This design was run with a modified .lib file in place of the original IHP SG13G2 PDK's. Gate delays, capacitances and power were changed (see the excerpt below), so these are not the results of the original IHP SG13G2. The PDK's .lef, .gds and wire RC files are unchanged.

$ cat src/rtl/pc_sequencer.sv
`default_nettype none
// ============================================================================
// pc_sequencer : program counter, branch resolution, redirect bubble, stall/halt.
// Optional taken/not-taken counters under PC_SEQUENCER_BRANCH_COUNT_EN. Rev 1.0
// ============================================================================
module pc_sequencer #(
  parameter int                  PC_WIDTH     = 16,
  parameter logic [PC_WIDTH-1:0] RESET_VECTOR = '0
) (
  input  logic                clock,
  input  logic                reset_n,
  input  logic                stall,
  input  logic                halt,
  input  logic                branchEq,
  input  logic                branchNeq,
  input  logic                branchLt,
  input  logic                branchGt,
  input  logic                branchLte,
  input  logic                branchGte,
  input  logic                jump,
  input  logic                aluZero,
  input  logic                aluLt,
  input  logic [PC_WIDTH-1:0] branchOffset,
  input  logic [PC_WIDTH-1:0] jumpTarget,
  output logic [PC_WIDTH-1:0] pc,
  output logic [PC_WIDTH-1:0] pcLink,
  output logic                instrValid,
  output logic                branchTaken,
`ifdef PC_SEQUENCER_BRANCH_COUNT_EN
  output logic [15:0]         takenCount,
  output logic [15:0]         notTakenCount,
`endif
  output logic                ctrlError
);

  typedef enum logic [1:0] {
    ST_BOOT     = 2'd0,
    ST_RUN      = 2'd1,
    ST_REDIRECT = 2'd2,
    ST_HALTED   = 2'd3
  } state_t;

  state_t              state, state_nxt;
  logic [PC_WIDTH-1:0] pc_nxt;
  logic                taken_nxt, error_nxt;
  logic                any_branch, cond_true, multi_strobe;

  // Several asserted branch strobes resolve as the OR of their conditions.
  assign cond_true = (branchEq  &  aluZero)
                   | (branchNeq & ~aluZero)
                   | (branchLt  &  aluLt)
                   | (branchGt  & ~aluLt & ~aluZero)
                   | (branchLte & (aluLt | aluZero))
                   | (branchGte & ~aluLt);

  assign any_branch   = branchEq | branchNeq | branchLt | branchGt | branchLte | branchGte;
  assign multi_strobe = $countones({jump, branchEq, branchNeq, branchLt,
                                    branchGt, branchLte, branchGte}) > 1;

  assign pcLink     = pc + PC_WIDTH'(1);
  assign instrValid = (state == ST_RUN);

  always_comb begin
    state_nxt = state;
    pc_nxt    = pc;
    taken_nxt = 1'b0;
    error_nxt = 1'b0;
    if (!stall) begin
      case (state)
        ST_BOOT:     state_nxt = ST_RUN;
        ST_REDIRECT: state_nxt = ST_RUN;
        ST_HALTED:   state_nxt = ST_HALTED;
        ST_RUN: begin
          error_nxt = multi_strobe;
          if (halt) begin
            state_nxt = ST_HALTED;
          end else if (jump) begin
            pc_nxt    = jumpTarget;
            taken_nxt = 1'b1;
            state_nxt = ST_REDIRECT;
          end else if (any_branch && cond_true) begin
            pc_nxt    = pc + branchOffset;
            taken_nxt = 1'b1;
            state_nxt = ST_REDIRECT;
          end else begin
            pc_nxt = pc + PC_WIDTH'(1);
          end
        end
        default: state_nxt = ST_BOOT;
      endcase
    end
  end

  always_ff @(posedge clock or negedge reset_n) begin
    if (!reset_n) begin
      state       <= ST_BOOT;
      pc          <= RESET_VECTOR;
      branchTaken <= 1'b0;
      ctrlError   <= 1'b0;
    end else begin
      state       <= state_nxt;
      pc          <= pc_nxt;
      branchTaken <= taken_nxt;
      ctrlError   <= error_nxt;
    end
  end

`ifdef PC_SEQUENCER_BRANCH_COUNT_EN
  logic resolve;

  // Only conditional branches actually decided count; jump and halt pre-empt them.
  assign resolve = (state == ST_RUN) && !stall && !halt && !jump && any_branch;

  always_ff @(posedge clock or negedge reset_n) begin
    if (!reset_n) begin
      takenCount    <= 16'h0000;
      notTakenCount <= 16'h0000;
    end else if (resolve) begin
      if (cond_true && takenCount != 16'hFFFF) begin
        takenCount <= takenCount + 16'h0001;
      end
      if (!cond_true && notTakenCount != 16'hFFFF) begin
        notTakenCount <= notTakenCount + 16'h0001;
      end
    end
  end
`endif

endmodule
`default_nettype wire

$ cat config.mk
export PLATFORM = ihp-sg13g2
export DESIGN_NAME = pc_sequencer
export DESIGN_NICKNAME = d
export VERILOG_FILES = /design/src/rtl/pc_sequencer.sv
export SDC_FILE = /design/constraint.sdc
export NUM_CORES = 1
export LEC_CHECK = 0
export ABC_AREA = 1
export BUFFER_PORTS_ARGS = -buffer_cell sg13g2_buf_2
export CAP_MARGIN = 20
export CORE_MARGIN = 30
export CORE_UTILIZATION = 56
export DETAILED_ROUTE_END_ITERATION = 6
export GPL_TIMING_DRIVEN = 0
export LIB_FILES = /design/modified/sg13g2_stdcell_typ_1p20V_25C.lib
export PLACE_DENSITY = 0.93
export SLEW_MARGIN = 20
export SYNTH_ARGS = -nofsm -noshare
export SYNTH_HDL_FRONTEND = slang
export SYNTH_SLANG_ARGS = --single-unit
$ cat constraint.sdc
create_clock -name clock -period 2.4 [get_ports clock]
set_input_delay 0 -clock clock [delete_from_list [all_inputs] [get_ports clock]]
set_output_delay 0 -clock clock [all_outputs]
set_load 0.05 [all_outputs]
$ cat ihp-sg13g2_excerpts/config.mk
# Excerpt of ihp-sg13g2/config.mk
# The design's config.mk overrides what is set with ?=.
export DONT_USE_CELLS += \
sg13g2_lgcp_1 \
sg13g2_sighold \
sg13g2_slgcp_1 \
sg13g2_dfrbp_2
export IO_PLACER_V ?= Metal2
export IO_PLACER_H ?= Metal3
export MIN_ROUTING_LAYER    ?= Metal2
export MAX_ROUTING_LAYER    ?= Metal5
$ cat ihp-sg13g2_excerpts/tech.lef
# Excerpt of ihp-sg13g2/lef/sg13g2_tech.lef
LAYER Metal2
  TYPE ROUTING ;
  DIRECTION VERTICAL ;
  PITCH 0.48 ;
  WIDTH 0.20 ;
END Metal2
LAYER Metal3
  TYPE ROUTING ;
  DIRECTION HORIZONTAL ;
  PITCH 0.42 ;
  WIDTH 0.20 ;
END Metal3
LAYER Metal4
  TYPE ROUTING ;
  DIRECTION VERTICAL ;
  PITCH 0.48 ;
  WIDTH 0.20 ;
END Metal4
LAYER Metal5
  TYPE ROUTING ;
  DIRECTION HORIZONTAL ;
  PITCH 0.42 ;
  WIDTH 0.20 ;
END Metal5
# Excerpt of ihp-sg13g2/lef/sg13g2_stdcell.lef
SITE CoreSite
  CLASS CORE ;
  SIZE 0.48 BY 3.78 ;
END CoreSite
$ cat ihp-sg13g2_excerpts/setRC.tcl
# Excerpt of ihp-sg13g2/setRC.tcl
# Resistance in kohm and capacitance in pF, per um of wire. Final timing uses extracted values instead.
set_layer_rc -layer Metal2 -resistance 2.53519E-03 -capacitance 1.69121E-04
set_layer_rc -layer Metal3 -resistance 1.54329E-03 -capacitance 1.82832E-04
set_layer_rc -layer Metal4 -resistance 6.31424E-04 -capacitance 1.66454E-04
set_layer_rc -layer Metal5 -resistance 6.84051E-04 -capacitance 8.57431E-05
set_wire_rc -signal -resistance 2.07259E-03 -capacitance 1.73072E-04
set_wire_rc -clock -resistance 2.48603E-03 -capacitance 1.44812E-04
$ cat ihp-sg13g2_excerpts/modified/cells.lib
/* modified .lib (not the original values) */
/* An excerpt, not the whole library; the values are the modified ones that the flow read. It holds,
   for a selection of cell families, the type with the most total area after synthesis of the first
   run. It also covers part of the worst setup path after synthesis of the first run. Some of that
   path's arcs have their delay table, with only the index points near the path's slews and loads.
   The other tables are samples, cut to their first index points. Everything else is left out. */
/* /design/modified/sg13g2_stdcell_typ_1p20V_25C.lib (modified) */
library (sg13g2_stdcell_typ_1p20V_25C) {
  delay_model : table_lookup;
  capacitive_load_unit (1,pf);
  leakage_power_unit : "1pW";
  time_unit : "1ns";
  voltage_unit : "1V";
  nom_voltage : 1.2;
  power_lut_template (POWER_7x7ds1) {
    variable_1 : input_transition_time;
    variable_2 : total_output_net_capacitance;
  }
  lu_table_template (TIMING_DELAY_7x7ds1) {
    variable_1 : input_net_transition;
    variable_2 : total_output_net_capacitance;
  }
  power_lut_template (passive_POWER_7x1ds1) {
    variable_1 : input_transition_time;
  }
  cell (sg13g2_a21oi_1) {
    area : 9.072;
    cell_leakage_power : 70.9757;
    pin (Y) {
      direction : "output";
      function : "!((A1*A2)+B1)";
      timing () {
        related_pin : "A2";
        timing_sense : negative_unate;
        timing_type : combinational;
        cell_fall (TIMING_DELAY_7x7ds1) {
          index_1 ("0.0186, 0.0966, 0.174");
          index_2 ("0.001, 0.0234");
          values ( \
            "0.0266731, 0.0843282", \
            "0.0442404, 0.107106", \
            "0.0557881, 0.126833" \
          );
        }
      }
    }
    pin (A1) {
      direction : "input";
      capacitance : 0.00253169;
    }
    pin (A2) {
      direction : "input";
      capacitance : 0.00256157;
    }
    pin (B1) {
      direction : "input";
      capacitance : 0.00241776;
    }
  }
  cell (sg13g2_and2_1) {
    area : 9.072;
    cell_leakage_power : 144.491;
    pin (X) {
      direction : "output";
      function : "(A*B)";
      timing () {
        related_pin : "A";
        timing_sense : positive_unate;
        timing_type : combinational;
        cell_rise (TIMING_DELAY_7x7ds1) {
          index_1 ("0.0186, 0.0966, 0.174");
          index_2 ("0.001, 0.0234");
          values ( \
            "0.0397785, 0.0810492", \
            "0.0590923, 0.100947", \
            "0.0717666, 0.114117" \
          );
        }
      }
    }
    pin (A) {
      direction : "input";
      capacitance : 0.00226288;
    }
    pin (B) {
      direction : "input";
      capacitance : 0.00225715;
    }
  }
  cell (sg13g2_buf_8) {
    area : 23.5872;
    cell_leakage_power : 471.029;
    pin (X) {
      direction : "output";
      function : "A";
      timing () {
        related_pin : "A";
        timing_sense : positive_unate;
        timing_type : combinational;
        cell_rise (TIMING_DELAY_7x7ds1) {
          index_1 ("0.0186, 0.0966");
          index_2 ("0.001, 0.1872");
          values ( \
            "0.049166, 0.113266", \
            "0.0824371, 0.147572" \
          );
        }
      }
    }
    pin (A) {
      direction : "input";
      capacitance : 0.00907973;
    }
  }
  cell (sg13g2_dfrbpq_1) {
    area : 48.9888;
    cell_leakage_power : 449.254;
    pin (Q) {
      direction : "output";
      function : "IQ";
      timing () {
        related_pin : "CLK";
        timing_sense : non_unate;
        timing_type : rising_edge;
        cell_rise (TIMING_DELAY_7x7ds1) {
          index_1 ("0.0186, 0.0966");
          index_2 ("0.0648, 0.108, 0.18");
          values ( \
            "0.259291, 0.351339, 0.504705", \
            "0.288477, 0.380586, 0.53405" \
          );
        }
      }
    }
    pin (CLK) {
      direction : "input";
      capacitance : 0.00282507;
      internal_power () {
        rise_power (passive_POWER_7x1ds1) {
          index_1 ("0.0186, 0.0966");
          values ( \
            "0.00983165, 0.00948784" \
          );
        }
      }
    }
    pin (D) {
      direction : "input";
      capacitance : 0.00144801;
    }
    pin (RESET_B) {
      direction : "input";
      capacitance : 0.00518839;
    }
    ff (IQ,IQN) {
      clear : "RESET_B'";
      clocked_on : "CLK";
      next_state : "D";
    }
  }
  cell (sg13g2_inv_1) {
    area : 5.4432;
    cell_leakage_power : 41.5821;
    pin (Y) {
      direction : "output";
      function : "!(A)";
    }
    pin (A) {
      direction : "input";
      capacitance : 0.00289612;
    }
  }
  cell (sg13g2_inv_4) {
    area : 10.8864;
    pin (Y) {
      direction : "output";
      function : "!(A)";
      timing () {
        related_pin : "A";
        timing_sense : negative_unate;
        timing_type : combinational;
        cell_fall (TIMING_DELAY_7x7ds1) {
          index_1 ("0.174, 0.3294, 0.6408");
          index_2 ("0.001, 0.0936");
          values ( \
            "0.0371385, 0.141013", \
            "0.046365, 0.188283", \
            "0.0588607, 0.257948" \
          );
        }
      }
    }
    pin (A) {
      direction : "input";
      capacitance : 0.0113333;
    }
  }
  cell (sg13g2_nand2_1) {
    area : 7.2576;
    cell_leakage_power : 65.8089;
    pin (Y) {
      direction : "output";
      function : "!(A*B)";
    }
    pin (A) {
      direction : "input";
      capacitance : 0.00222217;
    }
    pin (B) {
      direction : "input";
      capacitance : 0.00229315;
    }
  }
  cell (sg13g2_nand2b_1) {
    area : 9.072;
    pin (Y) {
      direction : "output";
      function : "!(!A_N*B)";
      timing () {
        related_pin : "A_N";
        timing_sense : positive_unate;
        timing_type : combinational;
        cell_rise (TIMING_DELAY_7x7ds1) {
          index_1 ("0.174, 0.3294, 0.6408");
          index_2 ("0.001, 0.0234");
          values ( \
            "0.0990218, 0.161004", \
            "0.126585, 0.190651", \
            "0.163828, 0.233659" \
          );
        }
      }
    }
    pin (A_N) {
      direction : "input";
      capacitance : 0.00172648;
    }
    pin (B) {
      direction : "input";
      capacitance : 0.00232953;
    }
  }
  cell (sg13g2_nor2_1) {
    area : 7.2576;
    cell_leakage_power : 79.6066;
    pin (Y) {
      direction : "output";
      function : "!(A+B)";
      internal_power () {
        related_pin : "B";
        rise_power (POWER_7x7ds1) {
          index_1 ("0.0186, 0.0966");
          index_2 ("0.001, 0.0234");
          values ( \
            "0.00201821, 0.00239569", \
            "0.00194284, 0.00216684" \
          );
        }
      }
    }
    pin (A) {
      direction : "input";
      capacitance : 0.00301027;
    }
    pin (B) {
      direction : "input";
      capacitance : 0.00288987;
    }
  }
  cell (sg13g2_nor2_2) {
    area : 10.8864;
    pin (Y) {
      direction : "output";
      function : "!(A+B)";
      timing () {
        related_pin : "B";
        timing_sense : negative_unate;
        timing_type : combinational;
        cell_rise (TIMING_DELAY_7x7ds1) {
          index_1 ("0.0186, 0.0966");
          index_2 ("0.001, 0.0234, 0.039");
          values ( \
            "0.0220532, 0.0705152, 0.102932", \
            "0.0366253, 0.0946018, 0.127747" \
          );
        }
      }
    }
    pin (A) {
      direction : "input";
      capacitance : 0.00574529;
    }
    pin (B) {
      direction : "input";
      capacitance : 0.00554828;
    }
  }
  cell (sg13g2_o21ai_1) {
    area : 9.072;
    cell_leakage_power : 87.3816;
    pin (Y) {
      direction : "output";
      function : "!((A1+A2)*B1)";
      timing () {
        related_pin : "A2";
        timing_sense : negative_unate;
        timing_type : combinational;
        cell_rise (TIMING_DELAY_7x7ds1) {
          index_1 ("0.0186, 0.0966");
          index_2 ("0.001, 0.0234, 0.039");
          values ( \
            "0.0345054, 0.127655, 0.191004", \
            "0.0518595, 0.148675, 0.212232" \
          );
        }
      }
      internal_power () {
        related_pin : "B1";
        rise_power (POWER_7x7ds1) {
          index_1 ("0.0186, 0.0966");
          index_2 ("0.001, 0.0234, 0.039");
          values ( \
            "0.0024166, 0.00314943, 0.00313855", \
            "0.00219775, 0.00281263, 0.00286824" \
          );
        }
      }
    }
    pin (A1) {
      direction : "input";
      capacitance : 0.00296696;
    }
    pin (A2) {
      direction : "input";
      capacitance : 0.00293973;
    }
    pin (B1) {
      direction : "input";
      capacitance : 0.00282447;
    }
  }
  cell (sg13g2_or2_1) {
    area : 9.072;
    cell_leakage_power : 147.066;
    pin (X) {
      direction : "output";
      function : "(A+B)";
      timing () {
        related_pin : "A";
        timing_sense : positive_unate;
        timing_type : combinational;
        cell_rise (TIMING_DELAY_7x7ds1) {
          index_1 ("0.0186, 0.0966, 0.174");
          index_2 ("0.001, 0.0234, 0.039");
          values ( \
            "0.0310017, 0.0672876, 0.0911757", \
            "0.0514417, 0.0880154, 0.111933", \
            "0.0646234, 0.101675, 0.12557" \
          );
        }
      }
    }
    pin (A) {
      direction : "input";
      capacitance : 0.00202437;
    }
    pin (B) {
      direction : "input";
      capacitance : 0.00188364;
    }
  }
  cell (sg13g2_xnor2_1) {
    area : 14.5152;
    cell_leakage_power : 229.825;
    pin (Y) {
      direction : "output";
      function : "!(A^B)";
      timing () {
        related_pin : "B";
        timing_sense : non_unate;
        timing_type : combinational;
        cell_rise (TIMING_DELAY_7x7ds1) {
          index_1 ("0.0186, 0.0966, 0.174");
          index_2 ("0.039, 0.0648");
          values ( \
            "0.248614, 0.385348", \
            "0.282013, 0.418856", \
            "0.314437, 0.451293" \
          );
        }
      }
    }
    pin (A) {
      direction : "input";
      capacitance : 0.00562179;
    }
    pin (B) {
      direction : "input";
      capacitance : 0.00508831;
    }
  }
}
(results with the modified .lib)
# After elaboration in Yosys (flattened, before gate mapping)
# Cells that the tools add are included.
# totals
ff_bits	20
input_bits	45
# op_classes
n_addsub	8
order_cmp	1
eq_ne	4
mux	13
bitwise	22
reduce_logical	5
# ops
operator	count
two-way mux 16 bit	2
adder 16 x 1 -> 16 bit, second input constant	1
adder 16 bit	1
OR 1 bit	11
bitwise AND 1 bit	7
two-way mux 1 bit	7
adder 1 x 1 -> 2 bit	3
two-way mux 2 bit	3
case mux 2 bit (3 select lines)	1
adder 3 x 3 -> 4 bit	1
equality test 2 bit, second input constant	2
greater-than comparator 4 x 1 -> 1 bit, second input constant	1
!= test 4 x 3 -> 1 bit, second input constant	1
NOT 1 bit	4
adder 2 x 1 -> 3 bit	1
adder 2 x 2 -> 3 bit	1
AND reduction 3 bit	1
equality test 2 x 1 -> 1 bit, second input constant	1
logical NOT 2 bit	1
AND reduction 2 bit	1
OR reduction 2 bit	1
logical AND 1 bit	1

# Longest topological paths before layout
# Gate-level depths: netlist of the first run.
# logic_depth
depth_word	13
mapped_depth	16
ltp_nobuf	16

# Least setup slack after synthesis of the first run
# Ideal clock, no wire load.
# synth_timing
path_type	register -> register
from	reg pc[0]
to	reg pc[14]
setup_time_ps	92
arrival_time_ps	1576
setup_slack_ps	732
path_stages_with_launch	17
path_buffers	0
synth_period_minus_slack_ps	1668
path_cell_list	dfrbpq_1 -> inv_4 -> nor3_2 -> nand2_2 -> nor2b_2 -> nand2_2 -> nor3_2 -> nand2_2 -> nor2b_2 -> nand2_2 -> nor2_2 -> nand2_2 -> nor2_2 -> xnor2_1 -> nand2b_1 -> a21oi_1 -> o21ai_1
# synth_via
elab_chain_len	3
word_cells_on_any_way	4
# synth_lines
item	line_no	source
from (decl)	25	output logic [PC_WIDTH-1:0] pc,
from (signal assigned)	102	pc <= pc_nxt;
adder 16 x 1 -> 16 bit	-	
via pcLink[14]	26	output logic [PC_WIDTH-1:0] pcLink,
two-way mux 16 bit	81	end else if (any_branch && cond_true) begin
two-way mux 16 bit	77	end else if (jump) begin
# The timed path passes the listed nets, and every way through them passes these cells.
# A chain may end at the register's enable or synchronous reset.

# Worst setup path in the final report of the first run
# layout_timing
from	reg pc[0]
to	out pcLink[15]
# layout_via
elab_chain_len	1
# layout_lines
item	line_no	source
adder 16 x 1 -> 16 bit	60	assign pcLink = pc + PC_WIDTH'(1);
to (decl)	26	
# Every way passes these cells.

# The excerpt's cells in the synthesized netlist of the first run
# synth_cells_by_type
lib_cell	count	total_area_um2
dfrbpq_1	20	979.8
nor2_1	61	442.7
o21ai_1	39	353.8
a21oi_1	34	308.4
xnor2_1	17	246.8
inv_1	45	244.9
nand2_1	24	174.2
and2_1	7	63.5
or2_1	3	27.2
buf_8	1	23.6
nor2_2	2	21.8
inv_4	1	10.9
nand2b_1	1	9.1
types not in the excerpt (14)	44	498.6
total	299	3405.3

# Cell delays on the worst setup path before layout of the first run
# Ideal clock, no wire load.
# synth_path_start
path_type	register -> register
launch_clk_at_ns	0.0000
# synth_path_arcs
lib_cell	pins	edges	input_slew_ns	load_pF	arc_delay_ns	t_out_ns
dfrbpq_1	CLK -> Q	rise -> rise	0.0000	0.0668	0.2565	0.2565
inv_4	A -> Y	rise -> fall	0.2132	0.0673	0.1207	0.3772
nor3_2	A -> Y	fall -> rise	0.0872	0.0124	0.1019	0.4792
nand2_2	A -> Y	rise -> fall	0.0837	0.0105	0.0648	0.5440
nor2b_2	A -> Y	fall -> rise	0.0602	0.0073	0.0438	0.5878
nand2_2	A -> Y	rise -> fall	0.0394	0.0133	0.0574	0.6452
nor3_2	C -> Y	fall -> rise	0.0673	0.0125	0.0807	0.7259
nand2_2	A -> Y	rise -> fall	0.0847	0.0105	0.0651	0.7910
nor2b_2	A -> Y	fall -> rise	0.0593	0.0095	0.0484	0.8394
nand2_2	A -> Y	rise -> fall	0.0452	0.0105	0.0532	0.8925
nor2_2	B -> Y	fall -> rise	0.0583	0.0073	0.0446	0.9370
nand2_2	A -> Y	rise -> fall	0.0390	0.0082	0.0465	0.9836
nor2_2	B -> Y	fall -> rise	0.0542	0.0104	0.0507	1.0343
xnor2_1	B -> Y	rise -> rise	0.0467	0.0518	0.3282	1.3626
nand2b_1	A_N -> Y	rise -> rise	0.4121	0.0026	0.1412	1.5037
a21oi_1	A2 -> Y	rise -> fall	0.0353	0.0028	0.0351	1.5388
o21ai_1	A2 -> Y	fall -> rise	0.0246	0.0014	0.0377	1.5765
# synth_capture
arrival_time_ns	1.5765
required_ns	2.3082
setup_slack_ns	0.7317

(results with the modified .lib)
==> run summary, run 1 <==
Status - finished with violations
Failing checks - hold timing
DR vias - 2340
P_sw - 0.999 mW
Slew Limit Headroom - 89.6%
Hold Crit Class - primary input to register
Sequential Power Share - 28.9%
Kind of end point of the critical path - primary output
Vias per cell - 5.76
Routed WL per cell - 25.1 um
Final period util - 62.4%
Syn Inst Count - 299
Final Max Tran Viols - 0
# IOs - 80
Die height - 138 um
Number of DRC markers in iteration 0 - 123
Dominant synthesized flop cell - dfrbpq_1
Maxcap violations - 0
Kind of critical path - register to primary output
Post-synth top area cell - dfrbpq_1
Clk buf depth - 2
Largest net degree at the start of global routing - 9
Tap cell count - 0
Num CTS Buffers - 5
Post-Syn Area per Cell - 11.4 um2
CTS tree - done
Die area - 0.0190 mm2
Starting density of the core - 58.3%
Global-route wire length before repair - 15200 um
Drt pass-1 iters - 4
Clk_skew - 5.48 ps
WL Metal4 - 811 um
Critical Path Fanout Max - 5
Internal power - 1.16 mW
Hold WS - -4.17 ps
Worst Path Required - 2400 ps
Final HPWL DP - 8390 um
Tmin final - 1500 ps
Max Freq - 667 MHz
Commonest non-fill, non-tap cell in the layout - buf_2
Drt drc - 0
Initial antenna violation count - 0
Power share of the combinational group - 62.2%
Synth Cell Area - 0.00341 mm2
WHS Path Cells - 3
WP data arrival - 1500 ps
Clock transition at path regs - 40 ps
Sw Ratio - 46.2%
Clock power share - 8.9%
Hold Fails Final Rpt - 1
Post-synthesis sequential area ratio - 28.8%
Slew @ Worst Pin - 261 ps
Crit path launch type - register
Post-route ant nets - 0
Layout cell share with drive strength beyond 1 - 24.4%
Pleak - 107 nW
CTS root buf - buf_4
Worst vdd ir - 6.05 mV
Layout area overhead - 31.5%
FP Rows - 20
Synth warn - 1
Reg2Reg Depth - 16
Setup_tns - 0 ps
Commonest cells after routing, fill and taps aside - 80 x buf_2, 61 x nor2_1, 45 x inv_1
Metal3 WL - 4360 um
Final-layout fill cell count - 279
PD cells - 483 mW/mm2
Unrepaired setup endpoints after global routing - no
All-layer global routing usage - 6.92%
WL final - 10200 um
Seq cells post-synth - 20
GRT overflow - 0
Nets - 453
Post-Syn Nets - 344
IO buf count - 79
Core Box Area - 0.00584 mm2
Vias in the first global route - 2332
GP Congestion - 0.545
Count of final setup violators - 0
H-tree depth - 2
CTS Sinks - 20
Wl on Metal2 - 5000 um
Worst-Skew Late Latency - 170 ps
Post-synth cell types - 27
Max-fanout violation count - 0
# diodes - 0
Die X - 138 um
Area contributors post-synth - dfrbpq_1 29%, nor2_1 13%, o21ai_1 10%
Synth top area share - 28.8%
## sequential cells by signal, indices dropped and copies added, names as in the netlist
| register | count |
|---|---|
| pc | 16 |
| ctrlError | 1 |
| branchTaken | 1 |
| state | 2 |
## metal layers
metal / track usage [%] / up-vias / part of all wire, %
Metal2: 17.0 / 1007 / 49
Metal1: - / 1218 / -
Metal5: 0 / - / 0
Metal3: 11.1 / 115 / 43
Metal4: 0.281 / 0 / 8.0
## stage by stage
stage               std cells  worst slack (ps)  total power, mW  area, um2  utilization [%]
CTS                       405               919             2.16       4460             76.4
detailed placement        388              1060             1.95       4190             71.8
global route              406               751             2.28       4480             76.7
global placement          378              1110             1.91       4120             70.6
finish                    406               902             2.16       4480             76.7
floorplan                 299               732             1.53       3410                -
## synth_stat cells (all sizes together) (5+ instances only)
cell and instances:
and2 7, nand2 29, xnor2 17, a21oi 34, buf 5, inv 47, o21ai 39, nor3 8
a221oi 6, a22oi 10, dfrbpq 20, nor2 63
## power groups by stage
| stage | clock network (mW) | registers [mW] | logic [mW] |
|---|---|---|---|
| 2_1_floorplan | 0 | 0.788 | 0.746 |
| 3_3_place_gp | 0 | 0.621 | 1.29 |
| 3_5_place_dp | 0 | 0.625 | 1.32 |
| 4_1_cts | 0.190 | 0.622 | 1.34 |
| 5_1_grt | 0.201 | 0.638 | 1.44 |
| 6_report | 0.193 | 0.625 | 1.35 |
## logic make-up (layout without fill, tap and decap cells)
| family | count (synthesis) | count (layout) | synth area share (%) |
|---|---|---|---|
| DFF | 20 | 20 | 28.8 |
| buffers and inverters | 52 | 159 | 9.32 |
| xor gates and xnor gates | 19 | 19 | 8.10 |
| AOI/OAI and AO/OA | 91 | 91 | 25.9 |
| and+or+nand+nor | 117 | 117 | 27.9 |
## layout make-up
type | instances | area [um2] | share of cell area, %
plain buffers | 5 | 54.4 | 1.22
clock buffers | 5 | 72.6 | 1.62
inverters | 47 | 263 | 5.87
multi-input cells | 227 | 2110 | 47.1
flip-flops and latches | 20 | 980 | 21.9
repair buffers | 102 | 1000 | 22.4
## worst max-delay path, stage by stage (launching register included)
cell      delay [ps]
dfrbpq_1         180
inv_4             50
nor3_2           110
nand2_2           90
nor2b_2           60
nand2_2           70
nor3_2           100
nand2_2           80
nor2b_2           50
nand2_2           60
nor2_2            50
nand2_2           50
nor2_2            50
nand2_1           60
xnor2_1          100
buf_2            160
## timing repair
item	CTS	global route
hold buffers	12	1
endpoints found under the hold margin	13	1
setup buffers	0	0
gates resized for setup	0	0
## worst paths after layout
path / startpoint / end / slack [ps]
min reg2reg: state[0] / state[1] / 250
min: jumpTarget[2] / pc[2] / -4
max: pc[0] / pcLink[15] / 900
min in group asynchronous: reset_n / pc[15] / 110
max reg2reg: pc[0] / pc[14] / 1040
max in group asynchronous: reset_n / pc[6] / 2010
No activity file was read; power rests on OpenSTA's default activity.
==> inputs of run 2 (changes only) <==
Settings changed: ABC_AREA 1 to 0, CORE_UTILIZATION 56 to 55, PLACE_DENSITY 0.93 to 0.88.
Clock period 2.4 ns to 1.4 ns, I/O delays scaled along.
(results with the modified .lib)
==> run 2 against run 1 <==
- the run now ends clean
- worst hold slack improved by 14 ps
- power decreased by 37%
- critical path depth down 4
- die area is 15% higher
- sequential share of layout area decreased by 4.2 points
- via count rose by 36%
- final cell count up 23%
==> run summary, run 2 <==
Status - finished clean (was finished with violations)
Hold Crit Class - primary input to register (unchanged)
Slew Limit Headroom - 88.6% (was 89.6%)
Synth top area share - 23.0% (was 28.8%)
Critical Path Fanout Max - 8 (was 5)
Initial antenna violation count - 0 (unchanged)
Slew @ Worst Pin - 286 ps (was 261 ps)
H-tree depth - 2 (unchanged)
Nets - 542 (was 453)
Drt pass-1 iters - 4 (unchanged)
Vias per cell - 6.41 (was 5.76)
Post-Syn Area per Cell - 11.7 um2 (was 11.4 um2)
Die area - 0.0219 mm2 (was 0.0190 mm2)
Core Box Area - 0.00760 mm2 (was 0.00584 mm2)
Hold Fails Final Rpt - 0 (was 1)
Synth Cell Area - 0.00425 mm2 (was 0.00341 mm2)
Pleak - 150 nW (was 107 nW)
PD cells - 244 mW/mm2 (was 483 mW/mm2)
Top Registers - pc: 16 flops, state: 2 flops (unchanged)
Final HPWL DP - 10500 um (was 8390 um)
Core Util, Final - 73.7% (was 76.7%)
Worst Path Required - 1480 ps (was 2400 ps)
Kind of critical path - register to register (was register to primary output)
Final period util - 94.0%
Syn Inst Count - 363 (was 299)
DR vias - 3190 (was 2340)
Worst vdd ir - 4.04 mV (was 6.05 mV)
WP data arrival - 1390 ps (was 1500 ps)
Most frequent cell after synthesis - o21ai_1 (was nor2_1)
Vias in the first global route - 2931 (was 2332)
GRT overflow - 0 (unchanged)
Num CTS Buffers - 5 (unchanged)
Post-synthesis sequential area ratio - 23.0% (was 28.8%)
# IOs - 80 (unchanged)
Seq cells post-synth - 20 (unchanged)
Non-filler instance count after layout - 498 (was 406)
Starting density of the core - 56.0% (was 58.3%)
Drt drc - 0 (unchanged)
Routed WL per cell - 26.6 um (was 25.1 um)
Number of DRC markers in iteration 0 - 256 (was 123)
Max Freq - 760 MHz
Synth warn - 1 (unchanged)
Cells after DPL - 465 (was 388)
Reg2Reg Depth - 11 (was 16)
Max FFs per register - 16 (unchanged)
CTS Sinks - 20 (unchanged)
Tmin final - 1320 ps
CTS root buf - buf_4 (unchanged)
Synth top cells by count - 60 x o21ai_1, 42 x nor2_1, 34 x a21oi_1, 31 x nand2_1, 29 x inv_1 (was 61 x nor2_1, 45 x inv_1, 39 x o21ai_1, 34 x a21oi_1, 24 x nand2_1)
Largest net degree at the start of global routing - 9 (unchanged)
Die height - 148 um (was 138 um)
Commonest cells after routing, fill and taps aside - 82 x buf_2, 60 x o21ai_1, 45 x buf_1 (was 80 x buf_2, 61 x nor2_1, 45 x inv_1)
Clk buf depth - 2 (unchanged)
All-layer global routing usage - 7.83% (was 6.92%)
Post-route ant nets - 0 (unchanged)
Setup_tns - 0 ps (unchanged)
Die X - 148 um (was 138 um)
Clk_skew - 10.6 ps (was 5.48 ps)
Tap cell count - 0 (unchanged)
Maxcap violations - 0 (unchanged)
Global-route wire length before repair - 19500 um (was 15200 um)
Post-synth top area cell - dfrbpq_1 (unchanged)
Layout cell share with drive strength beyond 1 - 21.3% (was 24.4%)
Final Max Tran Viols - 0 (unchanged)
Kind of end point of the critical path - register (was primary output)
Biggest register - pc (unchanged)
Final total power - 1.36 mW (was 2.16 mW)
Worst-Skew Late Latency - 170 ps (about the same)
Count of final setup violators - 0 (unchanged)
Dominant synthesized flop cell - dfrbpq_1 (unchanged)
Commonest non-fill, non-tap cell in the layout - buf_2 (unchanged)
CTS tree - done (unchanged)
FP Rows - 23 (was 20)
Post-Syn Nets - 408 (was 344)
Area contributors post-synth - dfrbpq_1 23%, o21ai_1 13%, xnor2_1 7.5% (was dfrbpq_1 29%, nor2_1 13%, o21ai_1 10%)
Crit path launch type - register (unchanged)
IO buf count - 79 (unchanged)
GP Congestion - 0.544 (was 0.545)
WHS Path Cells - 3 (unchanged)
WL final - 13300 um (was 10200 um)
Layout area overhead - 31.6% (was 31.5%)
Max-fanout violation count - 0 (unchanged)
Post-synth cell types - 30 (was 27)
# diodes - 0 (unchanged)
Clock transition at path regs - 50 ps (was 40 ps)
-- run 2: cell types whose count changed after synthesis, moves of 7 or more --
cell,delta
mux2_1,+8
nand2_1,+7
a22oi_1,+8
nor2_1,-19
nand4_1,+9
inv_1,-16
nor3_1,+8
nand3_1,+17
nand2b_1,+7
o21ai_1,+21
-- run 2: what timing repair did --
action | 4_1_cts | 5_1_grt
pin swaps | 5 | 12
hold buffers | 9 | 1
endpoints found under the setup margin | 8 | 9
resized for setup | 8 | 8
setup buffers | 4 | 13
hold endpoints to repair | 9 | 1
-- run 2: power by group --
part | switching [mW] | internal (mW) | total, mW
clock | 0.164 | 0.227 | 0.391
combinational | 0.146 | 0.166 | 0.312
sequential | 0.00000402 | 0.660 | 0.660
total | 0.310 | 1.05 | 1.36
-- run 2: through the flow --
| step | area [um2] | hold slack (ps) | setup WS [ps] |
|---|---|---|---|
| final | 5600 | 9.82 | 83.7 |
| after global routing | 5600 | 11.6 | -0.919 |
| after CTS | 5460 | 0.959 | 7.76 |
| after detailed placement | 5150 | 109 | -111 |
| after global placement | 4980 | 107 | 30.7 |
| after floorplan | 4260 | 50.9 | -79.6 |
-- run 2: final timing paths --
path                                 end              from  slack (ps)
worst max-delay path              pc[15]             pc[4]          80
worst min-delay path              pc[15]  branchOffset[14]          10
worst max register to register    pc[15]             pc[4]          80
worst min register to register  state[1]          state[1]         210
max in group asynchronous          pc[7]           reset_n         990
min in group asynchronous         pc[15]           reset_n         220
-- run 2: critical path, cell delays in order, from the launching register on --
cell and delay (ps):
dfrbpq_2 150, buf_2 100, nand3_1 120, nor3_2 110, nand2_2 80, nor4_2 170
nand4_1 140, xnor2_1 130, a22oi_1 60, nor2_1 30, a221oi_1 50, nand4_1 80
-- run 2: cells by family after synthesis --
group / count (synthesis) / share of synthesized area (%)
buffers and inverters: 41 / 6.74
multiplexers: 9 / 3.88
flip-flops: 20 / 23.0
AO/OA/AOI/OAI: 125 / 28.8
XOR/XNOR: 28 / 9.56
AND/OR/NAND/NOR: 140 / 27.9
-- run 2: cell type report --
cell class	count	area, um2
timing repair buffer	129	1240
multi-input combinational	302	3020
sequential	20	991
buffer	10	96.2
fill	381	2000
clock buffer	8	94.3
inverter	29	158
-- run 2: layer usage --
layer	wire [um]	global-route usage, %
Metal4	1250	0.688
Metal5	4	0
Metal3	5420	11.5
Metal2	6590	20.2
